## src/rtl/result_display_pkg.sv

```systemverilog
// Shared types and constants for the result display: FSM states, segment
// patterns and the BCD-digit-to-segment lookup.
package result_display_pkg;

    typedef enum logic [1:0] {
        ST_IDLE = 2'd0,
        ST_CONV = 2'd1,
        ST_DONE = 2'd2
    } state_t;

    localparam int NUM_DIGITS = 6;
    localparam int BCD_DIGITS = 5;

    // Segment order is {dp,g,f,e,d,c,b,a}; dp is never lit.
    localparam logic [7:0] SEG_BLANK = 8'h00;
    localparam logic [7:0] SEG_MINUS = 8'h40;
    localparam logic [7:0] SEG_E     = 8'h79;
    localparam logic [7:0] SEG_R     = 8'h50;

    function automatic logic [7:0] seg_of(input logic [3:0] d);
        logic [7:0] s;
        case (d)
            4'd0:    s = 8'h3F;
            4'd1:    s = 8'h06;
            4'd2:    s = 8'h5B;
            4'd3:    s = 8'h4F;
            4'd4:    s = 8'h66;
            4'd5:    s = 8'h6D;
            4'd6:    s = 8'h7D;
            4'd7:    s = 8'h07;
            4'd8:    s = 8'h7F;
            4'd9:    s = 8'h6F;
            default: s = SEG_BLANK;
        endcase
        return s;
    endfunction

endpackage

```

## src/rtl/result_display_scan.sv

```systemverilog
// Continuous 6-digit multiplex scan: divider, digit index and registered
// segment/digit-select outputs formatted from the display registers.
module result_display_scan
    import result_display_pkg::*;
#(
    parameter int SCAN_DIV       = 1000,
    parameter int SEG_ACTIVE_LOW = 0
) (
    input  logic        clk,
    input  logic        rst,
    input  logic [19:0] disp_bcd,
    input  logic        disp_neg,
    input  logic        disp_err,
    output logic [5:0]  digit_sel,
    output logic [7:0]  seg
);

    localparam int DW = (SCAN_DIV > 1) ? $clog2(SCAN_DIV) : 1;
    localparam logic [DW-1:0] DIV_MAX = DW'(SCAN_DIV - 1);

    logic [DW-1:0] div_q, div_d;
    logic [2:0]    idx_q, idx_d;
    logic [5:0]    sel_q, sel_d;
    logic [7:0]    seg_q, seg_d;

    always_comb begin
        div_d = div_q + 1'b1;
        idx_d = idx_q;
        if (div_q == DIV_MAX) begin
            div_d = '0;
            idx_d = (idx_q == 3'(NUM_DIGITS - 1)) ? 3'd0 : idx_q + 3'd1;
        end
        sel_d = 6'd1 << idx_d;

        // Pattern is formed for the index being entered so sel and seg move together.
        seg_d = SEG_BLANK;
        if (disp_err) begin
            case (idx_d)
                3'd2:       seg_d = SEG_E;
                3'd1, 3'd0: seg_d = SEG_R;
                default:    seg_d = SEG_BLANK;
            endcase
        end else if (idx_d == 3'(NUM_DIGITS - 1)) begin
            seg_d = (disp_neg && disp_bcd != 20'd0) ? SEG_MINUS : SEG_BLANK;
        end else begin
            for (int i = 0; i < BCD_DIGITS; i++) begin
                if (idx_d == 3'(i)) begin
                    // A digit is shown if it or any more significant digit is nonzero.
                    if (i == 0 || (disp_bcd >> (4 * i)) != 20'd0)
                        seg_d = seg_of(disp_bcd[i*4 +: 4]);
                end
            end
        end
    end

    always_ff @(posedge clk or posedge rst) begin
        if (rst) begin
            div_q <= '0;
            idx_q <= 3'd0;
            sel_q <= 6'b000001;
            seg_q <= seg_of(4'd0);
        end else begin
            div_q <= div_d;
            idx_q <= idx_d;
            sel_q <= sel_d;
            seg_q <= seg_d;
        end
    end

    assign digit_sel = (SEG_ACTIVE_LOW != 0) ? ~sel_q : sel_q;
    assign seg       = (SEG_ACTIVE_LOW != 0) ? ~seg_q : seg_q;

endmodule

```

## src/rtl/result_display.sv

```systemverilog
// ALU result to 7-segment display: sequential double-dabble conversion into
// display registers, which feed the multiplexed scan.
module result_display
    import result_display_pkg::*;
#(
    parameter int SCAN_DIV       = 1000,
    parameter int SEG_ACTIVE_LOW = 0
) (
    input  logic        IN_clk,
    input  logic        IN_reset,
    input  logic        IN_valid,
    input  logic [15:0] IN_result,
    input  logic        IN_neg,
    input  logic        IN_error,
    output logic        OUT_busy,
    output logic        OUT_done,
    output logic [19:0] OUT_bcd,
    output logic [5:0]  OUT_digit_sel,
    output logic [7:0]  OUT_seg,
    output logic [1:0]  OUT_dbg_state
);

    state_t      state_q, state_d;
    logic [15:0] bin_q, bin_d;
    logic [19:0] bcd_q, bcd_d, bcd_adj;
    logic [3:0]  cnt_q, cnt_d;
    logic        neg_q, neg_d, err_q, err_d;
    logic        busy_q, busy_d, done_q, done_d;
    logic [19:0] disp_bcd_q, disp_bcd_d;
    logic        disp_neg_q, disp_neg_d, disp_err_q, disp_err_d;

    always_comb begin
        for (int i = 0; i < BCD_DIGITS; i++) begin
            bcd_adj[i*4 +: 4] = (bcd_q[i*4 +: 4] >= 4'd5) ? bcd_q[i*4 +: 4] + 4'd3
                                                          : bcd_q[i*4 +: 4];
        end
    end

    always_comb begin
        state_d    = state_q;
        bin_d      = bin_q;
        bcd_d      = bcd_q;
        cnt_d      = cnt_q;
        neg_d      = neg_q;
        err_d      = err_q;
        busy_d     = busy_q;
        done_d     = 1'b0;
        disp_bcd_d = disp_bcd_q;
        disp_neg_d = disp_neg_q;
        disp_err_d = disp_err_q;
        case (state_q)
            ST_IDLE: begin
                if (IN_valid) begin
                    bin_d   = IN_result;
                    neg_d   = IN_neg;
                    err_d   = IN_error;
                    bcd_d   = 20'd0;
                    cnt_d   = 4'd0;
                    busy_d  = 1'b1;
                    state_d = ST_CONV;
                end
            end
            ST_CONV: begin
                // Shift the adjusted accumulator and the next binary bit in together.
                bcd_d = 20'({bcd_adj, bin_q[15]});
                bin_d = {bin_q[14:0], 1'b0};
                cnt_d = cnt_q + 4'd1;
                if (cnt_q == 4'd15)
                    state_d = ST_DONE;
            end
            ST_DONE: begin
                disp_bcd_d = bcd_q;
                disp_neg_d = neg_q;
                disp_err_d = err_q;
                done_d     = 1'b1;
                busy_d     = 1'b0;
                state_d    = ST_IDLE;
            end
            default: state_d = ST_IDLE;
        endcase
    end

    always_ff @(posedge IN_clk or posedge IN_reset) begin
        if (IN_reset) begin
            state_q    <= ST_IDLE;
            bin_q      <= 16'd0;
            bcd_q      <= 20'd0;
            cnt_q      <= 4'd0;
            neg_q      <= 1'b0;
            err_q      <= 1'b0;
            busy_q     <= 1'b0;
            done_q     <= 1'b0;
            disp_bcd_q <= 20'd0;
            disp_neg_q <= 1'b0;
            disp_err_q <= 1'b0;
        end else begin
            state_q    <= state_d;
            bin_q      <= bin_d;
            bcd_q      <= bcd_d;
            cnt_q      <= cnt_d;
            neg_q      <= neg_d;
            err_q      <= err_d;
            busy_q     <= busy_d;
            done_q     <= done_d;
            disp_bcd_q <= disp_bcd_d;
            disp_neg_q <= disp_neg_d;
            disp_err_q <= disp_err_d;
        end
    end

    result_display_scan #(
        .SCAN_DIV       (SCAN_DIV),
        .SEG_ACTIVE_LOW (SEG_ACTIVE_LOW)
    ) u_scan (
        .clk       (IN_clk),
        .rst       (IN_reset),
        .disp_bcd  (disp_bcd_q),
        .disp_neg  (disp_neg_q),
        .disp_err  (disp_err_q),
        .digit_sel (OUT_digit_sel),
        .seg       (OUT_seg)
    );

    assign OUT_busy      = busy_q;
    assign OUT_done      = done_q;
    assign OUT_bcd       = disp_bcd_q;
    assign OUT_dbg_state = state_q;

endmodule

```

## config.mk

```make
export PLATFORM = ihp-sg13g2
export DESIGN_NAME = result_display
export DESIGN_NICKNAME = d
export VERILOG_FILES = /design/src/rtl/result_display_pkg.sv /design/src/rtl/result_display_scan.sv /design/src/rtl/result_display.sv
export SDC_FILE = /design/constraint.sdc
export NUM_CORES = 1
export LEC_CHECK = 0
export BUFFER_PORTS_ARGS = -buffer_cell sg13g2_buf_2
export CAP_MARGIN = 40
export CORE_MARGIN = 24
export CORE_UTILIZATION = 26
export DETAILED_ROUTE_END_ITERATION = 16
export PLACE_DENSITY_LB_ADDON = 0.25
export SLEW_MARGIN = 20
export SYNTH_ARGS = -nofsm -noshare
export SYNTH_HDL_FRONTEND = slang
export SYNTH_SLANG_ARGS = --single-unit
```

## constraint.sdc

```tcl
create_clock -name IN_clk -period 2.6 [get_ports IN_clk]
set_input_delay 0.52 -clock IN_clk [delete_from_list [all_inputs] [get_ports IN_clk]]
set_output_delay 0.52 -clock IN_clk [all_outputs]
set_load 0.03 [all_outputs]
```

## ihp-sg13g2_excerpts/config.mk

```make
# Excerpt of ihp-sg13g2/config.mk
# A value set with ?= is a default, which the design's own settings replace.
export DONT_USE_CELLS += \
sg13g2_lgcp_1 \
sg13g2_sighold \
sg13g2_slgcp_1 \
sg13g2_dfrbp_2
export IO_PLACER_V ?= Metal2
export IO_PLACER_H ?= Metal3
export CORE_MARGIN ?= 17.5
export PLACE_DENSITY ?= 0.65
export MIN_ROUTING_LAYER    ?= Metal2
export MAX_ROUTING_LAYER    ?= Metal5
```

## ihp-sg13g2_excerpts/tech.lef

```lef
# Excerpt of ihp-sg13g2/lef/sg13g2_tech.lef
LAYER Metal1
  TYPE ROUTING ;
  DIRECTION HORIZONTAL ;
  PITCH 0.42 ;
  WIDTH 0.16 ;
END Metal1
LAYER Metal2
  TYPE ROUTING ;
  DIRECTION VERTICAL ;
  PITCH 0.48 ;
  WIDTH 0.20 ;
END Metal2
LAYER Metal3
  TYPE ROUTING ;
  DIRECTION HORIZONTAL ;
  PITCH 0.42 ;
  WIDTH 0.20 ;
END Metal3
LAYER Metal4
  TYPE ROUTING ;
  DIRECTION VERTICAL ;
  PITCH 0.48 ;
  WIDTH 0.20 ;
END Metal4
LAYER Metal5
  TYPE ROUTING ;
  DIRECTION HORIZONTAL ;
  PITCH 0.42 ;
  WIDTH 0.20 ;
END Metal5
# Excerpt of ihp-sg13g2/lef/sg13g2_stdcell.lef
SITE CoreSite
  CLASS CORE ;
  SIZE 0.48 BY 3.78 ;
END CoreSite
```

## ihp-sg13g2_excerpts/setRC.tcl

```tcl
# Excerpt of ihp-sg13g2/setRC.tcl
# kohm/um and pF/um, for estimates until the routed wires are extracted.
set_layer_rc -layer Metal2 -resistance 2.53519E-03 -capacitance 1.69121E-04
set_layer_rc -layer Metal3 -resistance 1.54329E-03 -capacitance 1.82832E-04
set_layer_rc -layer Metal4 -resistance 6.31424E-04 -capacitance 1.66454E-04
set_layer_rc -layer Metal5 -resistance 6.84051E-04 -capacitance 8.57431E-05
set_wire_rc -signal -resistance 2.07259E-03 -capacitance 1.73072E-04
set_wire_rc -clock -resistance 2.48603E-03 -capacitance 1.44812E-04
```

## ihp-sg13g2_excerpts/cells.lib

```liberty
/* Parts of the Liberty data used for synthesis and timing (excerpt, values as in the source). It
   holds, for a selection of cell families, the type with the most total area after synthesis of the
   first run. It also covers part of the worst setup path after layout of the first run. Some of
   that path's arcs have their delay table, with only the index points near the path's slews and
   loads. Of an arc's conditions, only those that set its delay on the path are kept. Other cells,
   attributes and tables are omitted. */
/* ihp-sg13g2/lib/sg13g2_stdcell_typ_1p20V_25C.lib */
library (sg13g2_stdcell_typ_1p20V_25C) {
  delay_model : table_lookup;
  capacitive_load_unit (1,pf);
  leakage_power_unit : "1pW";
  time_unit : "1ns";
  voltage_unit : "1V";
  nom_temperature : 25;
  nom_voltage : 1.2;
  operating_conditions (sg13g2_stdcell_typ_1p20V_25C) {
    process : 1;
    temperature : 25;
    voltage : 1.2;
  }
  lu_table_template (TIMING_DELAY_7x7ds1) {
    variable_1 : input_net_transition;
    variable_2 : total_output_net_capacitance;
  }
  cell (sg13g2_a21o_1) {
    area : 12.7008;
    pin (X) {
      direction : "output";
      function : "((A1*A2)+B1)";
      max_capacitance : 0.3;
      timing () {
        related_pin : "A1";
        timing_sense : positive_unate;
        timing_type : combinational;
        when : "!B1";
        cell_rise (TIMING_DELAY_7x7ds1) {
          index_1 ("0.0966, 0.174");
          index_2 ("0.001, 0.0234");
          values ( \
            "0.116643, 0.187459", \
            "0.142067, 0.214006" \
          );
        }
      }
    }
    pin (A1) {
      direction : "input";
      capacitance : 0.00271758;
    }
    pin (A2) {
      direction : "input";
      capacitance : 0.00280734;
    }
    pin (B1) {
      direction : "input";
      capacitance : 0.00263163;
    }
  }
  cell (sg13g2_a221oi_1) {
    area : 14.5152;
    pin (Y) {
      direction : "output";
      function : "!((A1*A2)+(B1*B2)+C1)";
      max_capacitance : 0.3;
      timing () {
        related_pin : "A1";
        timing_sense : negative_unate;
        timing_type : combinational;
        when : "(A2 * B1 * !B2 * !C1)";
        cell_rise (TIMING_DELAY_7x7ds1) {
          index_1 ("0.0186, 0.0966");
          index_2 ("0.001, 0.0234");
          values ( \
            "0.10679, 0.30735", \
            "0.135137, 0.3378" \
          );
        }
      }
    }
    pin (A1) {
      direction : "input";
      capacitance : 0.00296655;
    }
    pin (A2) {
      direction : "input";
      capacitance : 0.00300247;
    }
    pin (B1) {
      direction : "input";
      capacitance : 0.00292453;
    }
    pin (B2) {
      direction : "input";
      capacitance : 0.00302059;
    }
    pin (C1) {
      direction : "input";
      capacitance : 0.0028559;
    }
  }
  cell (sg13g2_dfrbpq_1) {
    area : 48.9888;
    cell_leakage_power : 510.516;
    pin (Q) {
      direction : "output";
      function : "IQ";
      max_capacitance : 0.3;
      timing () {
        related_pin : "CLK";
        timing_sense : non_unate;
        timing_type : rising_edge;
        cell_rise (TIMING_DELAY_7x7ds1) {
          index_1 ("0.0186, 0.0966, 0.174");
          index_2 ("0.001, 0.0234, 0.039");
          values ( \
            "0.156312, 0.221556, 0.264872", \
            "0.193883, 0.259702, 0.303134", \
            "0.219552, 0.28525, 0.328671" \
          );
        }
      }
    }
    pin (CLK) {
      direction : "input";
      capacitance : 0.00276968;
    }
    pin (D) {
      direction : "input";
      capacitance : 0.00141962;
    }
    pin (RESET_B) {
      direction : "input";
      capacitance : 0.00508666;
    }
    ff (IQ,IQN) {
      clear : "RESET_B'";
      clocked_on : "CLK";
      next_state : "D";
    }
  }
  cell (sg13g2_nand2_1) {
    area : 7.2576;
    cell_leakage_power : 81.2456;
    pin (Y) {
      direction : "output";
      function : "!(A*B)";
      max_capacitance : 0.3;
    }
    pin (A) {
      direction : "input";
      capacitance : 0.00288593;
    }
    pin (B) {
      direction : "input";
      capacitance : 0.00297812;
    }
  }
  cell (sg13g2_nand3_1) {
    area : 9.072;
    pin (Y) {
      direction : "output";
      function : "!(A*B*C)";
      max_capacitance : 0.3;
      timing () {
        related_pin : "B";
        timing_sense : negative_unate;
        timing_type : combinational;
        cell_fall (TIMING_DELAY_7x7ds1) {
          index_1 ("0.0186, 0.0966");
          index_2 ("0.001, 0.0234, 0.039");
          values ( \
            "0.0533148, 0.188643, 0.281644", \
            "0.0793009, 0.223065, 0.316535" \
          );
        }
      }
    }
    pin (A) {
      direction : "input";
      capacitance : 0.00287977;
    }
    pin (B) {
      direction : "input";
      capacitance : 0.00300949;
    }
    pin (C) {
      direction : "input";
      capacitance : 0.00297917;
    }
  }
  cell (sg13g2_nor2_1) {
    area : 7.2576;
    pin (Y) {
      direction : "output";
      function : "!(A+B)";
      max_capacitance : 0.3;
      timing () {
        related_pin : "A";
        timing_sense : negative_unate;
        timing_type : combinational;
        cell_fall (TIMING_DELAY_7x7ds1) {
          index_1 ("0.3294, 0.6408");
          index_2 ("0.001, 0.0234");
          values ( \
            "0.0866908, 0.21205", \
            "0.113926, 0.290583" \
          );
        }
      }
    }
    pin (A) {
      direction : "input";
      capacitance : 0.00304068;
    }
    pin (B) {
      direction : "input";
      capacitance : 0.00291906;
    }
  }
  cell (sg13g2_nor4_2) {
    area : 21.7728;
    pin (Y) {
      direction : "output";
      function : "!(A+B+C+D)";
      max_capacitance : 0.6;
      timing () {
        related_pin : "B";
        timing_sense : negative_unate;
        timing_type : combinational;
        cell_rise (TIMING_DELAY_7x7ds1) {
          index_1 ("0.0966, 0.174, 0.3294");
          index_2 ("0.001, 0.0468");
          values ( \
            "0.131772, 0.407908", \
            "0.148284, 0.429142", \
            "0.171035, 0.469407" \
          );
        }
      }
    }
    pin (A) {
      direction : "input";
      capacitance : 0.00575888;
    }
    pin (B) {
      direction : "input";
      capacitance : 0.00571716;
    }
    pin (C) {
      direction : "input";
      capacitance : 0.00567206;
    }
    pin (D) {
      direction : "input";
      capacitance : 0.00553397;
    }
  }
  cell (sg13g2_o21ai_1) {
    area : 9.072;
    cell_leakage_power : 126.64;
    pin (Y) {
      direction : "output";
      function : "!((A1+A2)*B1)";
      max_capacitance : 0.3;
    }
    pin (A1) {
      direction : "input";
      capacitance : 0.00337155;
    }
    pin (A2) {
      direction : "input";
      capacitance : 0.0033406;
    }
    pin (B1) {
      direction : "input";
      capacitance : 0.00320963;
    }
  }
  cell (sg13g2_xnor2_1) {
    area : 14.5152;
    pin (Y) {
      direction : "output";
      function : "!(A^B)";
      max_capacitance : 0.3;
      timing () {
        related_pin : "B";
        timing_sense : non_unate;
        timing_type : combinational;
        cell_rise (TIMING_DELAY_7x7ds1) {
          index_1 ("0.174, 0.3294");
          index_2 ("0.001, 0.0234, 0.039");
          values ( \
            "0.0931871, 0.250497, 0.341779", \
            "0.117208, 0.310498, 0.410206" \
          );
        }
      }
    }
    pin (A) {
      direction : "input";
      capacitance : 0.00562179;
    }
    pin (B) {
      direction : "input";
      capacitance : 0.00508831;
    }
  }
}
```

Yosys cells after proc, flatten, opt, wreduce, memory -nomap -nowiden. Memories as Yosys holds them, arrays and structs flattened. Cells that the tools add are included.

Memory bits (read-only): 560. Register bits after elaboration: 95. Memories kept: 5. Latch bits: 0. Word-level logic and storage cells: 96. Bits in writable memories: 0.

Divide/modulo/power cells: 0. Reduce and logical (&&, ||, !) cells: 15. Multipliers: 0. Eq/ne operators: 12. Muxes and demuxes: 35. Bitwise logic cells: 0. Add/subtract/negate cells: 8. $lt $le $gt $ge: 5. Shift-type cells: 1.

Memories: (name not given) (depth 16, width 7, rd ports 1, clocked after memory_dff 0, write ports 0, RTL line result_display_pkg.sv:22) `case (d)`; (name not given) (depth 16, width 7, rd ports 1, clocked after memory_dff 0, write ports 0, RTL line result_display_pkg.sv:22); (name not given) (depth 16, width 7, rd ports 1, clocked after memory_dff 0, write ports 0, RTL line result_display_pkg.sv:22); (name not given) (depth 16, width 7, rd ports 1, clocked after memory_dff 0, write ports 0, RTL line result_display_pkg.sv:22); (name not given) (depth 16, width 7, rd ports 1, clocked after memory_dff 0, write ports 0, RTL line result_display_pkg.sv:22).

Operators with widths (count): 8-bit two-way mux (13); 20-bit nonzero test (5); 20-bit one-hot mux with 2 select lines (1); 16-bit one-hot mux with 2 select lines (1); 4-bit by 3-bit greater-or-equal comparator with 1-bit output (second input constant) (5); 20-bit two-way mux (1); 4-bit two-way mux (5); 4-bit by 2-bit adder with 4-bit output (second input constant) (4); 16-bit two-way mux (1); 7-bit one-hot mux with 2 select lines (1); 10-bit by 1-bit adder with 10-bit output (second input constant) (1); 10-bit equality test (second input constant) (1); 10-bit two-way mux (1); 3-bit equality test (second input constant) (3); 3-bit two-way mux (3); 4-bit one-hot mux with 2 select lines (1); 2-bit AND reduction (4); 7-bit two-way mux (1); 3-bit by 2-bit equality test with 1-bit output (second input constant) (2); 1-bit by 3-bit left shift with 6-bit output (first input constant) (1); 4-bit by 1-bit adder with 4-bit output (second input constant) (1); 4-bit equality test (second input constant) (1); 2-bit two-way mux (2); 2-bit != test (second input constant) (2); 13 further kinds (15).

Depth between registers and ports, before layout. Gate-level depths: netlist of the first run.

Depth in word-level cells: 17. Gate-level depth with buffers: 9. Gate-level depth less buffers: 7.

Hierarchy. A second synthesis of the first run with hierarchy kept.

Cells, all modules: 578. Area total of the unflattened synthesis: 9578.7 µm².

By module, submodules not included: result_display (area an instance 5700.0 µm², seq. area each 3331.2 µm², cells an instance 287, instances 1); result_display_scan (area an instance 3878.7 µm², seq. area each 1273.7 µm², cells an instance 291, instances 1).

Worst setup path before layout of the first run. OpenSTA, ideal clock, no wires.

Path kind: register -> register. Start point: register u_scan.div_q[0]. End point: register u_scan.seg_q[4], in the netlist u_scan.seg[4]. Setup slack: 1.217 ns. Arrival time: 1.256 ns. Period minus slack after synthesis: 1.383 ns. Stages on the path, launching flop included: 9. Library setup time: 0.127 ns. Cell sequence: dfrbpq_1 > buf_8 > nand3_1 > nor4_2 > buf_8 > xnor2_1 > nor4_1 > or4_1 > o21ai_1.

Longest elaborated chain between the ends: 16.

RTL lines: start: declaration (RTL line result_display_scan.sv:21) `logic [DW-1:0] div_q, div_d;`; start signal: assignment (RTL line result_display_scan.sv:63) `div_q <= div_d;`; 10-bit equality test (*) (RTL line result_display_scan.sv:29) `if (div_q == DIV_MAX) begin`; 3-bit two-way mux (*) (RTL line result_display_scan.sv:29); 3-bit logical NOT (RTL line result_display_scan.sv:38, result_display_scan.sv:47); 8-bit two-way mux (RTL line result_display_scan.sv:47) `if (idx_d == 3'(i)) begin`; 8-bit two-way mux (RTL line result_display_scan.sv:43) `end else if (idx_d == 3'(NUM_DIGITS - 1)) begin`; 8-bit two-way mux (RTL line result_display_scan.sv:37) `if (disp_err) begin`; 8-bit two-way mux (RTL line result_display_scan.sv:49) `if (i == 0 || (disp_bcd >> (4 * i)) != 20'd0)`; 8-bit two-way mux (RTL line result_display_scan.sv:47); 8-bit two-way mux (RTL line result_display_scan.sv:49); 8-bit two-way mux (RTL line result_display_scan.sv:47); 8-bit two-way mux (RTL line result_display_scan.sv:49); 8-bit two-way mux (RTL line result_display_scan.sv:47); 8-bit two-way mux (RTL line result_display_scan.sv:49); 8-bit two-way mux (RTL line result_display_scan.sv:47); 8-bit two-way mux (RTL line result_display_scan.sv:43); 8-bit two-way mux (*) (RTL line result_display_scan.sv:37); end signal: assignment (RTL line result_display_scan.sv:61) `seg_q <= seg_of(4'd0);`; end signal: assignment (RTL line result_display_scan.sv:66) `seg_q <= seg_d;`; end: declaration (RTL line result_display_scan.sv:24) `logic [7:0] seg_q, seg_d;`.

Mark *: on every way between the ends. The rest lies on a longest branch, timed or not. The select of a mux whose other input is x is not followed. A chain may end at the register's enable or synchronous reset.

Worst setup path in the final report of the first run.
Start point: register u_scan.div_q[5]. End point: register u_scan.seg_q[2], in the netlist u_scan.seg[2].

Longest elaborated chain between the ends: 16.

RTL lines (RTL line): 10-bit equality test (*) (result_display_scan.sv:29); 3-bit two-way mux (*) (result_display_scan.sv:29); 3-bit logical NOT (result_display_scan.sv:47); 8-bit two-way mux (result_display_scan.sv:47); 8-bit two-way mux (result_display_scan.sv:43); 8-bit two-way mux (result_display_scan.sv:37); 8-bit two-way mux (result_display_scan.sv:49); 8-bit two-way mux (result_display_scan.sv:47); 8-bit two-way mux (result_display_scan.sv:49); 8-bit two-way mux (result_display_scan.sv:47); 8-bit two-way mux (result_display_scan.sv:49); 8-bit two-way mux (result_display_scan.sv:47); 8-bit two-way mux (result_display_scan.sv:49); 8-bit two-way mux (result_display_scan.sv:47); 8-bit two-way mux (*) (result_display_scan.sv:43); 8-bit two-way mux (*) (result_display_scan.sv:37).

Marks and branches as above.

The excerpt's cells in the synthesized netlist of the first run.
Instances and area: dfrbpq_1 (count 94, area of all instances 4604.9 µm²); o21ai_1 (count 101, area of all instances 916.3 µm²); nand2_1 (count 68, area of all instances 493.5 µm²); nor2_1 (count 48, area of all instances 348.4 µm²); a21o_1 (count 13, area of all instances 165.1 µm²); nand3_1 (count 16, area of all instances 145.2 µm²); xnor2_1 (count 7, area of all instances 101.6 µm²); nor4_2 (count 4, area of all instances 87.1 µm²); a221oi_1 (count 3, area of all instances 43.5 µm²); types not in the excerpt (23) (count 284, area of all instances 2739.3 µm²); all cells (count 638, area of all instances 9644.9 µm²).

Cell delays on the worst setup path of the routed design of the first run. Extracted parasitics: loads include the wires, and delays are computed at the effective capacitance, not at the whole load.

Path kind: register -> register. Clock arrival at the launching flip-flop: 0.2970 ns.

Arc by arc: dfrbpq_1 (pins CLK->Q, transitions rise->rise, input wire delay 0.0000 ns, input transition 0.0283 ns, load capacitance 0.0138 pF, arc delay 0.1984 ns, output arrival 0.4954 ns); nand3_1 (pins B->Y, transitions rise->fall, input wire delay 0.0000 ns, input transition 0.0648 ns, load capacitance 0.0260 pF, arc delay 0.2245 ns, output arrival 0.7199 ns); nor4_2 (pins B->Y, transitions fall->rise, input wire delay 0.0004 ns, input transition 0.2302 ns, load capacitance 0.0293 pF, arc delay 0.3338 ns, output arrival 1.0542 ns); xnor2_1 (pins B->Y, transitions rise->rise, input wire delay 0.0006 ns, input transition 0.3016 ns, load capacitance 0.0347 pF, arc delay 0.3705 ns, output arrival 1.4253 ns); nor2_1 (pins A->Y, transitions rise->fall, input wire delay 0.0005 ns, input transition 0.3340 ns, load capacitance 0.0084 pF, arc delay 0.1287 ns, output arrival 1.5546 ns); a221oi_1 (pins A1->Y, transitions fall->rise, input wire delay 0.0001 ns, input transition 0.0885 ns, load capacitance 0.0064 pF, arc delay 0.1806 ns, output arrival 1.7352 ns); a21o_1 (pins A1->X, transitions rise->rise, input wire delay 0.0001 ns, input transition 0.1462 ns, load capacitance 0.0028 pF, arc delay 0.1385 ns, output arrival 1.8738 ns).

Arrival time: 1.8738 ns. Required time: 2.7805 ns. Setup slack: 0.9066 ns.

==> impl_metrics.json, run 1 <==
{
  "status": "finished with violations",
  "failed_checks": "max-fanout violations",
  "grt_pass1_vias": 4622,
  "tap_cells": 0,
  "ir_worst_vdd_v": 0.007773,
  "root_buffer": "buf_8",
  "first_pass_iters": 4,
  "total_power_mw": 5.316,
  "gr-total-overflow": 0,
  "antenna_left": 0,
  "nets": 734,
  "place_hpwl_um": 14640,
  "ys.warnings.count": 1,
  "r2r-start": "u_scan.div_q[5]$_DFF_PP0_",
  "grt_max_degree": 17,
  "synthCells": 638,
  "die_area_um2": 57890,
  "dr.first_iter.drc_count": 210,
  "tightest_slew_ps": 347.1,
  "areaGrowthSynthToFinish_pct": 12.89,
  "post_cts.repair.setup_buffers": 0,
  "synthTopCellsByCount": "o21ai_1 (101), dfrbpq_1 (94), nand2_1 (68)",
  "gp_congestion": 0.4943,
  "postLayoutCellArea_um2": 10890,
  "yosys.cell_types.count": 32,
  "cts.clk_slew.worst_paths_ps": 30,
  "cp-startpoint": "u_scan.div_q[5]$_DFF_PP0_",
  "reg2reg_depth": 6,
  "netlist_top_cells_area": "dfrbpq_1 (48%), o21ai_1 (9.5%), nand2_1 (5.1%), buf_1 (4.6%), a21oi_1 (4.5%)",
  "avgViaCountPerCell": 6.203,
  "insertedDiodeCount": 0,
  "worst_ep_arrival_time_ps": 1870,
  "reg2reg_slack_ps": 910,
  "nFillCells": 2475,
  "htree_levels": 4,
  "critPathKind": "register to register",
  "drv_fanout": 1,
  "cp.buffers_inverters": 0,
  "start_util": 0.2651,
  "post-place-cells": 694,
  "drv_slew": 0,
  "route.metal3.wl_um": 8749,
  "synth.top_cell.area_share": 0.4775,
  "ys.flop_type": "dfrbpq_1",
  "synth_nets": 659,
  "final_util": 0.2993,
  "die_h_um": 240.6,
  "cts_resized": 0,
  "cp_top_family": "simple AND/OR/NAND/NOR gates",
  "io_pins": 59,
  "vias": 4423,
  "cap_violations": 0,
  "rsz0062_at_grt": "no",
  "synth-seq-cells": 94,
  "p_leak_nw": 1637,
  "worst_slack_ps": 906.6,
  "crit_path_end_kind": "register",
  "min_path_cells": 2,
  "cp_data_required_time_ps": 2780,
  "antenna_found_initial": 0,
  "hold_buffers": 0,
  "wirelength_um": 18910,
  "drive_gt1_frac": 0.1206,
  "grt_pass1_wl_um": 29840,
  "fin_crit_sh": 0.6513,
  "hold_ws_ps": 280.0,
  "slew_headroom": 0.8616,
  "crit_chain": "nand3_1 -> nor4_2 -> xnor2_1 -> nor2_1 -> a221oi_1 -> a21o_1",
  "cp_num_cells": 6,
  "rows": 50,
  "cts_inserted_buffers": 17,
  "synth.most_common_cell": "o21ai_1",
  "wl_metal2_um": 9952,
  "min_path_type": "register to register",
  "portBuffers": 57,
  "period_needed_ps": 1693,
  "synth_area_um2": 9645,
  "place_worst_setup_slack_ps": 902.0,
  "ys_seq_area_frac": 0.4775,
  "cp_max_fo": 8,
  "drcViolationCount": 0,
  "coreArea_um2": 36380,
  "slowest_stage": "xnor2_1",
  "wl_metal4_um": 196,
  "clk_path_buf_depth": 2,
  "finalSetupViolCount": 0,
  "track_usage": 0.04441,
  "cts.sinks": 94,
  "crit_path_start_kind": "register",
  "wire_per_inst_um": 26.53,
  "r2r-end": "u_scan.seg[2]$_DFF_PP1_",
  "clkLatencyLatePin_ps": 300,
  "final-hold-violation-count": 0,
  "cts_tree": "built",
  "syn_area_per_cell_um2": 15.12,
  "power_density_nw_per_um2": 488.2,
  "final_cell_count_no_fill": 713,
  "fp.dieW_um": 240.6,
  "finalClockSkew_ps": 7.032,
  "place_area_um2": 10130,
  "cpPeakStageDelay_ps": 370,
  "crit_end": "u_scan.seg[2]$_DFF_PP1_",
  "yosysTopAreaCell": "dfrbpq_1",
  "fin_tns_setup_ps": 0,
  "max_freq_ghz": 0.5905
}
==> sequential cells by signal, summed over array words and instances, names as in the netlist <==
name              count
OUT_bcd              20
OUT_busy              1
OUT_dbg_state         2
OUT_done              1
bcd_q                20
bin_q                16
cnt_q                 4
disp_err_q            1
disp_neg_q            1
err_q                 1
neg_q                 1
u_scan.digit_sel      6
u_scan.div_q         10
u_scan.idx_q          3
u_scan.seg            7
==> cells in the final DEF (no fill, tap or decap), drive strengths merged <==
cell type	n
buf	138
o21ai	101
dfrbpq	94
nand2	69
a21oi	48
nor2	48
inv	33
and2	20
mux2	19
nor3	17
nand3	16
nor2b	14
a22oi	13
a21o	13
nor4	12
or2	9
xor2	9
nand2b	7
xnor2	7
and3	6
nand4	5
or4	4
or3	4
a221oi	3
nand3b	2
and4	1
tielo	1
==> metal layers <==
| metal | track usage | share of wire | vias to the layer above |
|---|---|---|---|
| Metal1 | - | - | 2381 |
| Metal2 | 0.1047 | 0.53 | 1997 |
| Metal3 | 0.07573 | 0.46 | 41 |
| Metal4 | 0 | 0.010 | 4 |
| Metal5 | 0 | 0.00074 | - |
==> worst min-delay path by stage <==
stage                          start                     to  slack [ps]
6_report       bin_q[14]$_DFFE_PP0P_  bin_q[14]$_DFFE_PP0P_         280
5_1_grt        bin_q[14]$_DFFE_PP0P_  bin_q[14]$_DFFE_PP0P_         300
4_1_cts        bin_q[10]$_DFFE_PP0P_  bin_q[10]$_DFFE_PP0P_         280
3_5_place_dp   bin_q[14]$_DFFE_PP0P_  bin_q[14]$_DFFE_PP0P_         280
3_3_place_gp   bin_q[14]$_DFFE_PP0P_  bin_q[14]$_DFFE_PP0P_         270
2_1_floorplan  bin_q[10]$_DFFE_PP0P_  bin_q[10]$_DFFE_PP0P_         260
==> worst reg2reg max path, delay by kind of cell (launching register included) <==
family          cells  stage delay [ps]
simple gates        3              680
compound gates      2              320
flops               1              200
xor+xnor            1              370
==> power breakdown <==
group	total (mW)	switching, mW	internal, mW
clock	1.37	0.443	0.922
sequential	2.67	0.219	2.45
combinational	1.28	0.741	0.535
total	5.32	1.40	3.91
==> kinds of logic (layout without fill, tap and decap cells) <==
logic type      count (synthesis)  in the layout  share of synthesized area
simple gates                  234            234                     0.2135
compound gates                178            178                     0.1764
buf+inv                        96            171                    0.07167
flops                          94             94                     0.4775
mux                            19             19                    0.03612
xor+xnor                       16             16                    0.02408
other cells                     1              1                  0.0007525
==> cell type report <==
type / instances / area, um2 / share of cell area
Inverter: 31 / 168.7 / 0.01550
Timing Repair Buffer: 121 / 1005 / 0.09232
Clock buffer: 17 / 749.3 / 0.06882
Tie cell: 1 / 7.258 / 0.0006666
Multi-Input combinational cell: 447 / 4342 / 0.3988
Sequential cell: 94 / 4605 / 0.4229
Clock inverter: 2 / 10.89 / 0.0009998
No activity file was read; power rests on OpenSTA's default activity.
==> run 2: changes to the inputs <==
==> constraint.sdc (replaced) <==
create_clock -name IN_clk -period 1.5 [get_ports IN_clk]
set_input_delay 0.3 -clock IN_clk [delete_from_list [all_inputs] [get_ports IN_clk]]
set_output_delay 0.3 -clock IN_clk [all_outputs]
set_load 0.03 [all_outputs]
==> impl_metrics.json, run 2 (synthesis results as in run 1) <==
{
  "status": "finished with violations",
  "failed_checks": "max-fanout violations",
  "portBuffers": 57,
  "clockPowerShare": 0.254,
  "avgViaCountPerCell": 6.034,
  "finalClockSkew_ps": 7.870,
  "grt_pass1_wl_um": 30010,
  "power_density_nw_per_um2": 825.5,
  "root_buffer": "buf_8",
  "track_usage": 0.04519,
  "finalSetupViolCount": 0,
  "cts.sinks": 94,
  "slew_headroom": 0.8713,
  "post-place-cells": 738,
  "tightest_slew_ps": 322.7,
  "fin_tns_setup_ps": 0,
  "cp_data_required_time_ps": 1670,
  "coreArea_um2": 36380,
  "htree_levels": 4,
  "vias": 4598,
  "wirelength_um": 19420,
  "swShare": 0.2654,
  "drv_fanout": 1,
  "slowest_stage": "nor4_2",
  "max_freq_ghz": 0.7237,
  "r2r-start": "u_scan.div_q[1]$_DFF_PP0_",
  "dr.first_iter.drc_count": 167,
  "p_leak_nw": 1611,
  "cts_inserted_buffers": 17,
  "clkLatencyLatePin_ps": 300,
  "antenna_left": 0,
  "start_util": 0.2651,
  "cts.clk_slew.worst_paths_ps": 30,
  "wire_per_inst_um": 25.48,
  "first_pass_iters": 4,
  "combPwrFrac": 0.248,
  "fp.dieW_um": 240.6,
  "antenna_found_initial": 0,
  "gp_congestion": 0.4946,
  "hold_start": "IN_neg",
  "p_sw_mw": 2.470,
  "cp_max_fo": 5,
  "gr-total-overflow": 0,
  "drive_gt1_frac": 0.1286,
  "cts_tree": "built",
  "crit_path_start_kind": "register",
  "worst_ep_arrival_time_ps": 1550,
  "crit_chain": "nand3_1 -> nor4_2 -> buf_1 -> xnor2_1 -> buf_2 -> nor4_1 -> or4_1 -> o21ai_1",
  "period_needed_ps": 1382,
  "tap_cells": 0,
  "clk_path_buf_depth": 2,
  "cp.buffers_inverters": 2,
  "cpPeakStageDelay_ps": 250,
  "die_h_um": 240.6,
  "cp-startpoint": "u_scan.div_q[1]$_DFF_PP0_",
  "min_path_type": "input port to register",
  "nets": 783,
  "areaGrowthSynthToFinish_pct": 16.86,
  "io_pins": 59,
  "final_common_cell": "o21ai_1",
  "most-common-layout-cells": "o21ai_1 (101), buf_1 (97), dfrbpq_1 (94)",
  "ir_worst_vdd_v": 0.01535,
  "die_area_um2": 57890,
  "final_cell_count_no_fill": 762,
  "grt_pass1_vias": 4743,
  "rsz0062_at_grt": "no",
  "critPathKind": "register to register",
  "p_int_mw": 6.833,
  "final-hold-violation-count": 0,
  "drcViolationCount": 0,
  "fin_crit_sh": 0.9212,
  "hold_ws_ps": 187.0,
  "grt_max_degree": 17,
  "drv_slew": 0,
  "p_seq_frac": 0.498,
  "nFillCells": 2484,
  "cap_violations": 0,
  "insertedDiodeCount": 0,
  "crit_path_end_kind": "register",
  "rows": 50,
  "place_hpwl_um": 15520,
  "cp_top_family": "simple AND/OR/NAND/NOR gates",
  "hold_buffers": 0
}
-- run 2: stage by stage --
| step | worst slack (ps) | total power, mW | utilization | instance area [um2] |
|---|---|---|---|---|
| final | 118.2 | 9.305 | 0.3098 | 11270 |
| after global routing | 1.841 | 9.846 | 0.3098 | 11270 |
| after CTS | 8.635 | 9.394 | 0.3087 | 11230 |
| after detailed placement | 26.88 | 6.993 | 0.2878 | 10470 |
| after global placement | 83.04 | 7.014 | 0.2878 | 10470 |
| after floorplan | 117.0 | 6.275 | - | 9647 |
-- run 2: final timing paths --
path / endpoint / slack [ps] / cells after the start
max: u_scan.seg[4]$_DFF_PP1_ / 120 / 8
min: neg_q$_DFFE_PP0P_ / 190 / 2
max reg2reg: u_scan.seg[4]$_DFF_PP1_ / 120 / 8
min reg2reg: bin_q[8]$_DFFE_PP0P_ / 280 / 2
max in group asynchronous: bcd_q[9]$_DFFE_PP0P_ / 810 / 4
min in group asynchronous: u_scan.div_q[0]$_DFF_PP0_ / 360 / 3
-- run 2: routing by layer --
layer   GRT usage  routed length [um]  share of wire  up-vias
Metal1          -                   -              -     2489
Metal2     0.1072               10200           0.53     2068
Metal3    0.07655                9015           0.46       41
Metal4          0                 205          0.011        0
Metal5          0                   0              0        -
-- run 2: repair_timing --
item | 4_1_cts | 5_1_grt
gates resized for setup | 0 | 2
hold endpoints to repair | 0 | 0
setup buffers | 0 | 5
setup endpoints to repair | 0 | 6
-- run 2: power by group through the flow --
stage | Sequential [mW] | Combinational, mW | Clock (mW)
floorplan | 4.53 | 1.74 | 0
global placement | 4.67 | 2.34 | 0
detailed placement | 4.67 | 2.32 | 0
CTS | 4.64 | 2.33 | 2.42
global route | 4.70 | 2.62 | 2.52
finish | 4.63 | 2.31 | 2.36
-- run 2: layout make-up --
| type | instances | area (um2) | area share |
|---|---|---|---|
| tie | 1 | 7.258 | 0.0006439 |
| clock buffer | 17 | 749.3 | 0.06648 |
| inverter | 31 | 170.6 | 0.01513 |
| multi-input combinational | 447 | 4342 | 0.3852 |
| sequential | 94 | 4605 | 0.4086 |
| timing repair buffer | 170 | 1386 | 0.1230 |
| clock inverter | 2 | 10.89 | 0.0009659 |
==> run 3: changes to the inputs <==
--- a/config.mk
+++ b/config.mk
@@ -9,6 +9,7 @@
 export CAP_MARGIN = 40
 export CORE_MARGIN = 24
 export CORE_UTILIZATION = 26
+export CTS_CLUSTER_DIAMETER = 50
 export DETAILED_ROUTE_END_ITERATION = 16
 export PLACE_DENSITY_LB_ADDON = 0.25
 export SLEW_MARGIN = 20
==> constraint.sdc (replaced) <==
create_clock -name IN_clk -period 1.4 [get_ports IN_clk]
set_input_delay 0.28 -clock IN_clk [delete_from_list [all_inputs] [get_ports IN_clk]]
set_output_delay 0.28 -clock IN_clk [all_outputs]
set_load 0.03 [all_outputs]
==> impl_metrics.json, run 3 (synthesis results as in run 1) <==
{
  "status": "finished with violations",
  "failed_checks": "max-fanout violations",
  "die_h_um": 240.6,
  "tap_cells": 0,
  "nFillCells": 2434,
  "cts.clk_slew.worst_paths_ps": 30,
  "vias": 4687,
  "max_freq_ghz": 0.7152,
  "cp_max_fo": 4,
  "place_area_um2": 10550,
  "tightest_slew_ps": 379.8,
  "cpPeakStageDelay_ps": 200,
  "avgViaCountPerCell": 6.009,
  "cp.buffers_inverters": 4,
  "grt_max_degree": 17,
  "insertedDiodeCount": 0,
  "hold_start": "IN_neg",
  "combPwrFrac": 0.255,
  "root_buffer": "buf_8",
  "p_leak_nw": 1607,
  "antenna_left": 0,
  "final_common_cell": "buf_1",
  "track_usage": 0.04736,
  "first_pass_iters": 4,
  "postLayoutCellArea_um2": 11480,
  "ir_worst_vdd_v": 0.01206,
  "drcViolationCount": 0,
  "drv_slew": 0,
  "coreArea_um2": 36380,
  "final_cell_count_no_fill": 780,
  "hold_ws_ps": 181.6,
  "drive_gt1_frac": 0.1410,
  "period_needed_ps": 1398,
  "start_util": 0.2651,
  "gp_congestion": 0.4982,
  "cp-startpoint": "u_scan.div_q[6]$_DFF_PP0_",
  "htree_levels": 4,
  "fp.dieW_um": 240.6,
  "final-hold-violation-count": 0,
  "gr-total-overflow": 0,
  "critPathKind": "register to register",
  "r2r-start": "u_scan.div_q[6]$_DFF_PP0_",
  "crit_chain": "nand3_1 -> buf_1 -> nor4_2 -> buf_2 -> mux2_2 -> inv_2 -> nand3b_1 -> buf_2 -> o21ai_1 -> o21ai_1",
  "rows": 50,
  "die_area_um2": 57890,
  "wire_per_inst_um": 25.56,
  "min_path_type": "input port to register",
  "fin_crit_sh": 0.9987,
  "clkLatencyLatePin_ps": 300,
  "cp_data_required_time_ps": 1580,
  "antenna_found_initial": 0,
  "slew_headroom": 0.8485,
  "p_sw_mw": 2.677,
  "slowest_stage": "mux2_2",
  "drv_fanout": 1,
  "clk_path_buf_depth": 2,
  "wirelength_um": 19930,
  "total_power_mw": 10.04,
  "grt_pass1_wl_um": 31540,
  "worst_ep_arrival_time_ps": 1570,
  "crit_path_start_kind": "register",
  "areaGrowthSynthToFinish_pct": 18.98,
  "swShare": 0.2667,
  "cts.sinks": 94,
  "cap_violations": 0,
  "final_util": 0.3155,
  "p_int_mw": 7.357,
  "io_pins": 59,
  "fin_tns_setup_ps": 0,
  "cts_inserted_buffers": 17,
  "power_density_nw_per_um2": 874.5,
  "finalClockSkew_ps": 9.828,
  "hold_buffers": 0,
  "place_hpwl_um": 15660,
  "nets": 801,
  "place_worst_setup_slack_ps": -23.05,
  "portBuffers": 57,
  "p_seq_frac": 0.493,
  "clockPowerShare": 0.252,
  "cts_tree": "built",
  "worst_slack_ps": 1.786,
  "grt_pass1_vias": 4974,
  "cp_top_family": "buffers and inverters",
  "crit_path_end_kind": "register",
  "dr.first_iter.drc_count": 166,
  "most-common-layout-cells": "buf_1 (111), o21ai_1 (101), dfrbpq_1 (92)",
  "finalSetupViolCount": 0,
  "post-place-cells": 745,
  "rsz0062_at_grt": "yes"
}
## run 3: worst paths after layout
kind	end	slack, ps	cells after the start
min	neg_q$_DFFE_PP0P_	180	2
max in group asynchronous	bcd_q[14]$_DFFE_PP0P_	620	5
max	u_scan.seg[5]$_DFF_PP1_	2	10
min in group asynchronous	u_scan.div_q[5]$_DFF_PP0_	280	3
min reg2reg	bin_q[10]$_DFFE_PP0P_	280	2
max reg2reg	u_scan.seg[5]$_DFF_PP1_	2	10
## run 3: power groups by stage
stage	logic, mW	clock network, mW	registers, mW
detailed placement	2.56	0	4.99
CTS	2.58	2.59	4.96
global placement	2.59	0	4.99
finish	2.56	2.53	4.95
floorplan	1.86	0	4.86
global route	2.92	2.70	5.03
## run 3: per-layer routing
metal / GRT usage / vias up / routed length, um
Metal5: 0 / - / 0
Metal4: 0 / 0 / 190
Metal3: 0.08144 / 43 / 9292
Metal2: 0.1108 / 2123 / 10450
Metal1: - / 2521 / -
## run 3: final cells by class
type                       instances  area [um2]  area share
timing repair buffer             188        1553      0.1353
inverter                          31       172.4     0.01502
tie                                1       7.258   0.0006324
clock buffer                      17       749.3     0.06530
sequential                        94        4609      0.4016
multi-input combinational        447        4375      0.3812
clock inverter                     2       10.89   0.0009486
## run 3: repair_timing
item	4_1_cts	5_1_grt
setup buffers	11	8
pin swaps	10	15
setup endpoints to repair	6	10
resized for setup	1	10
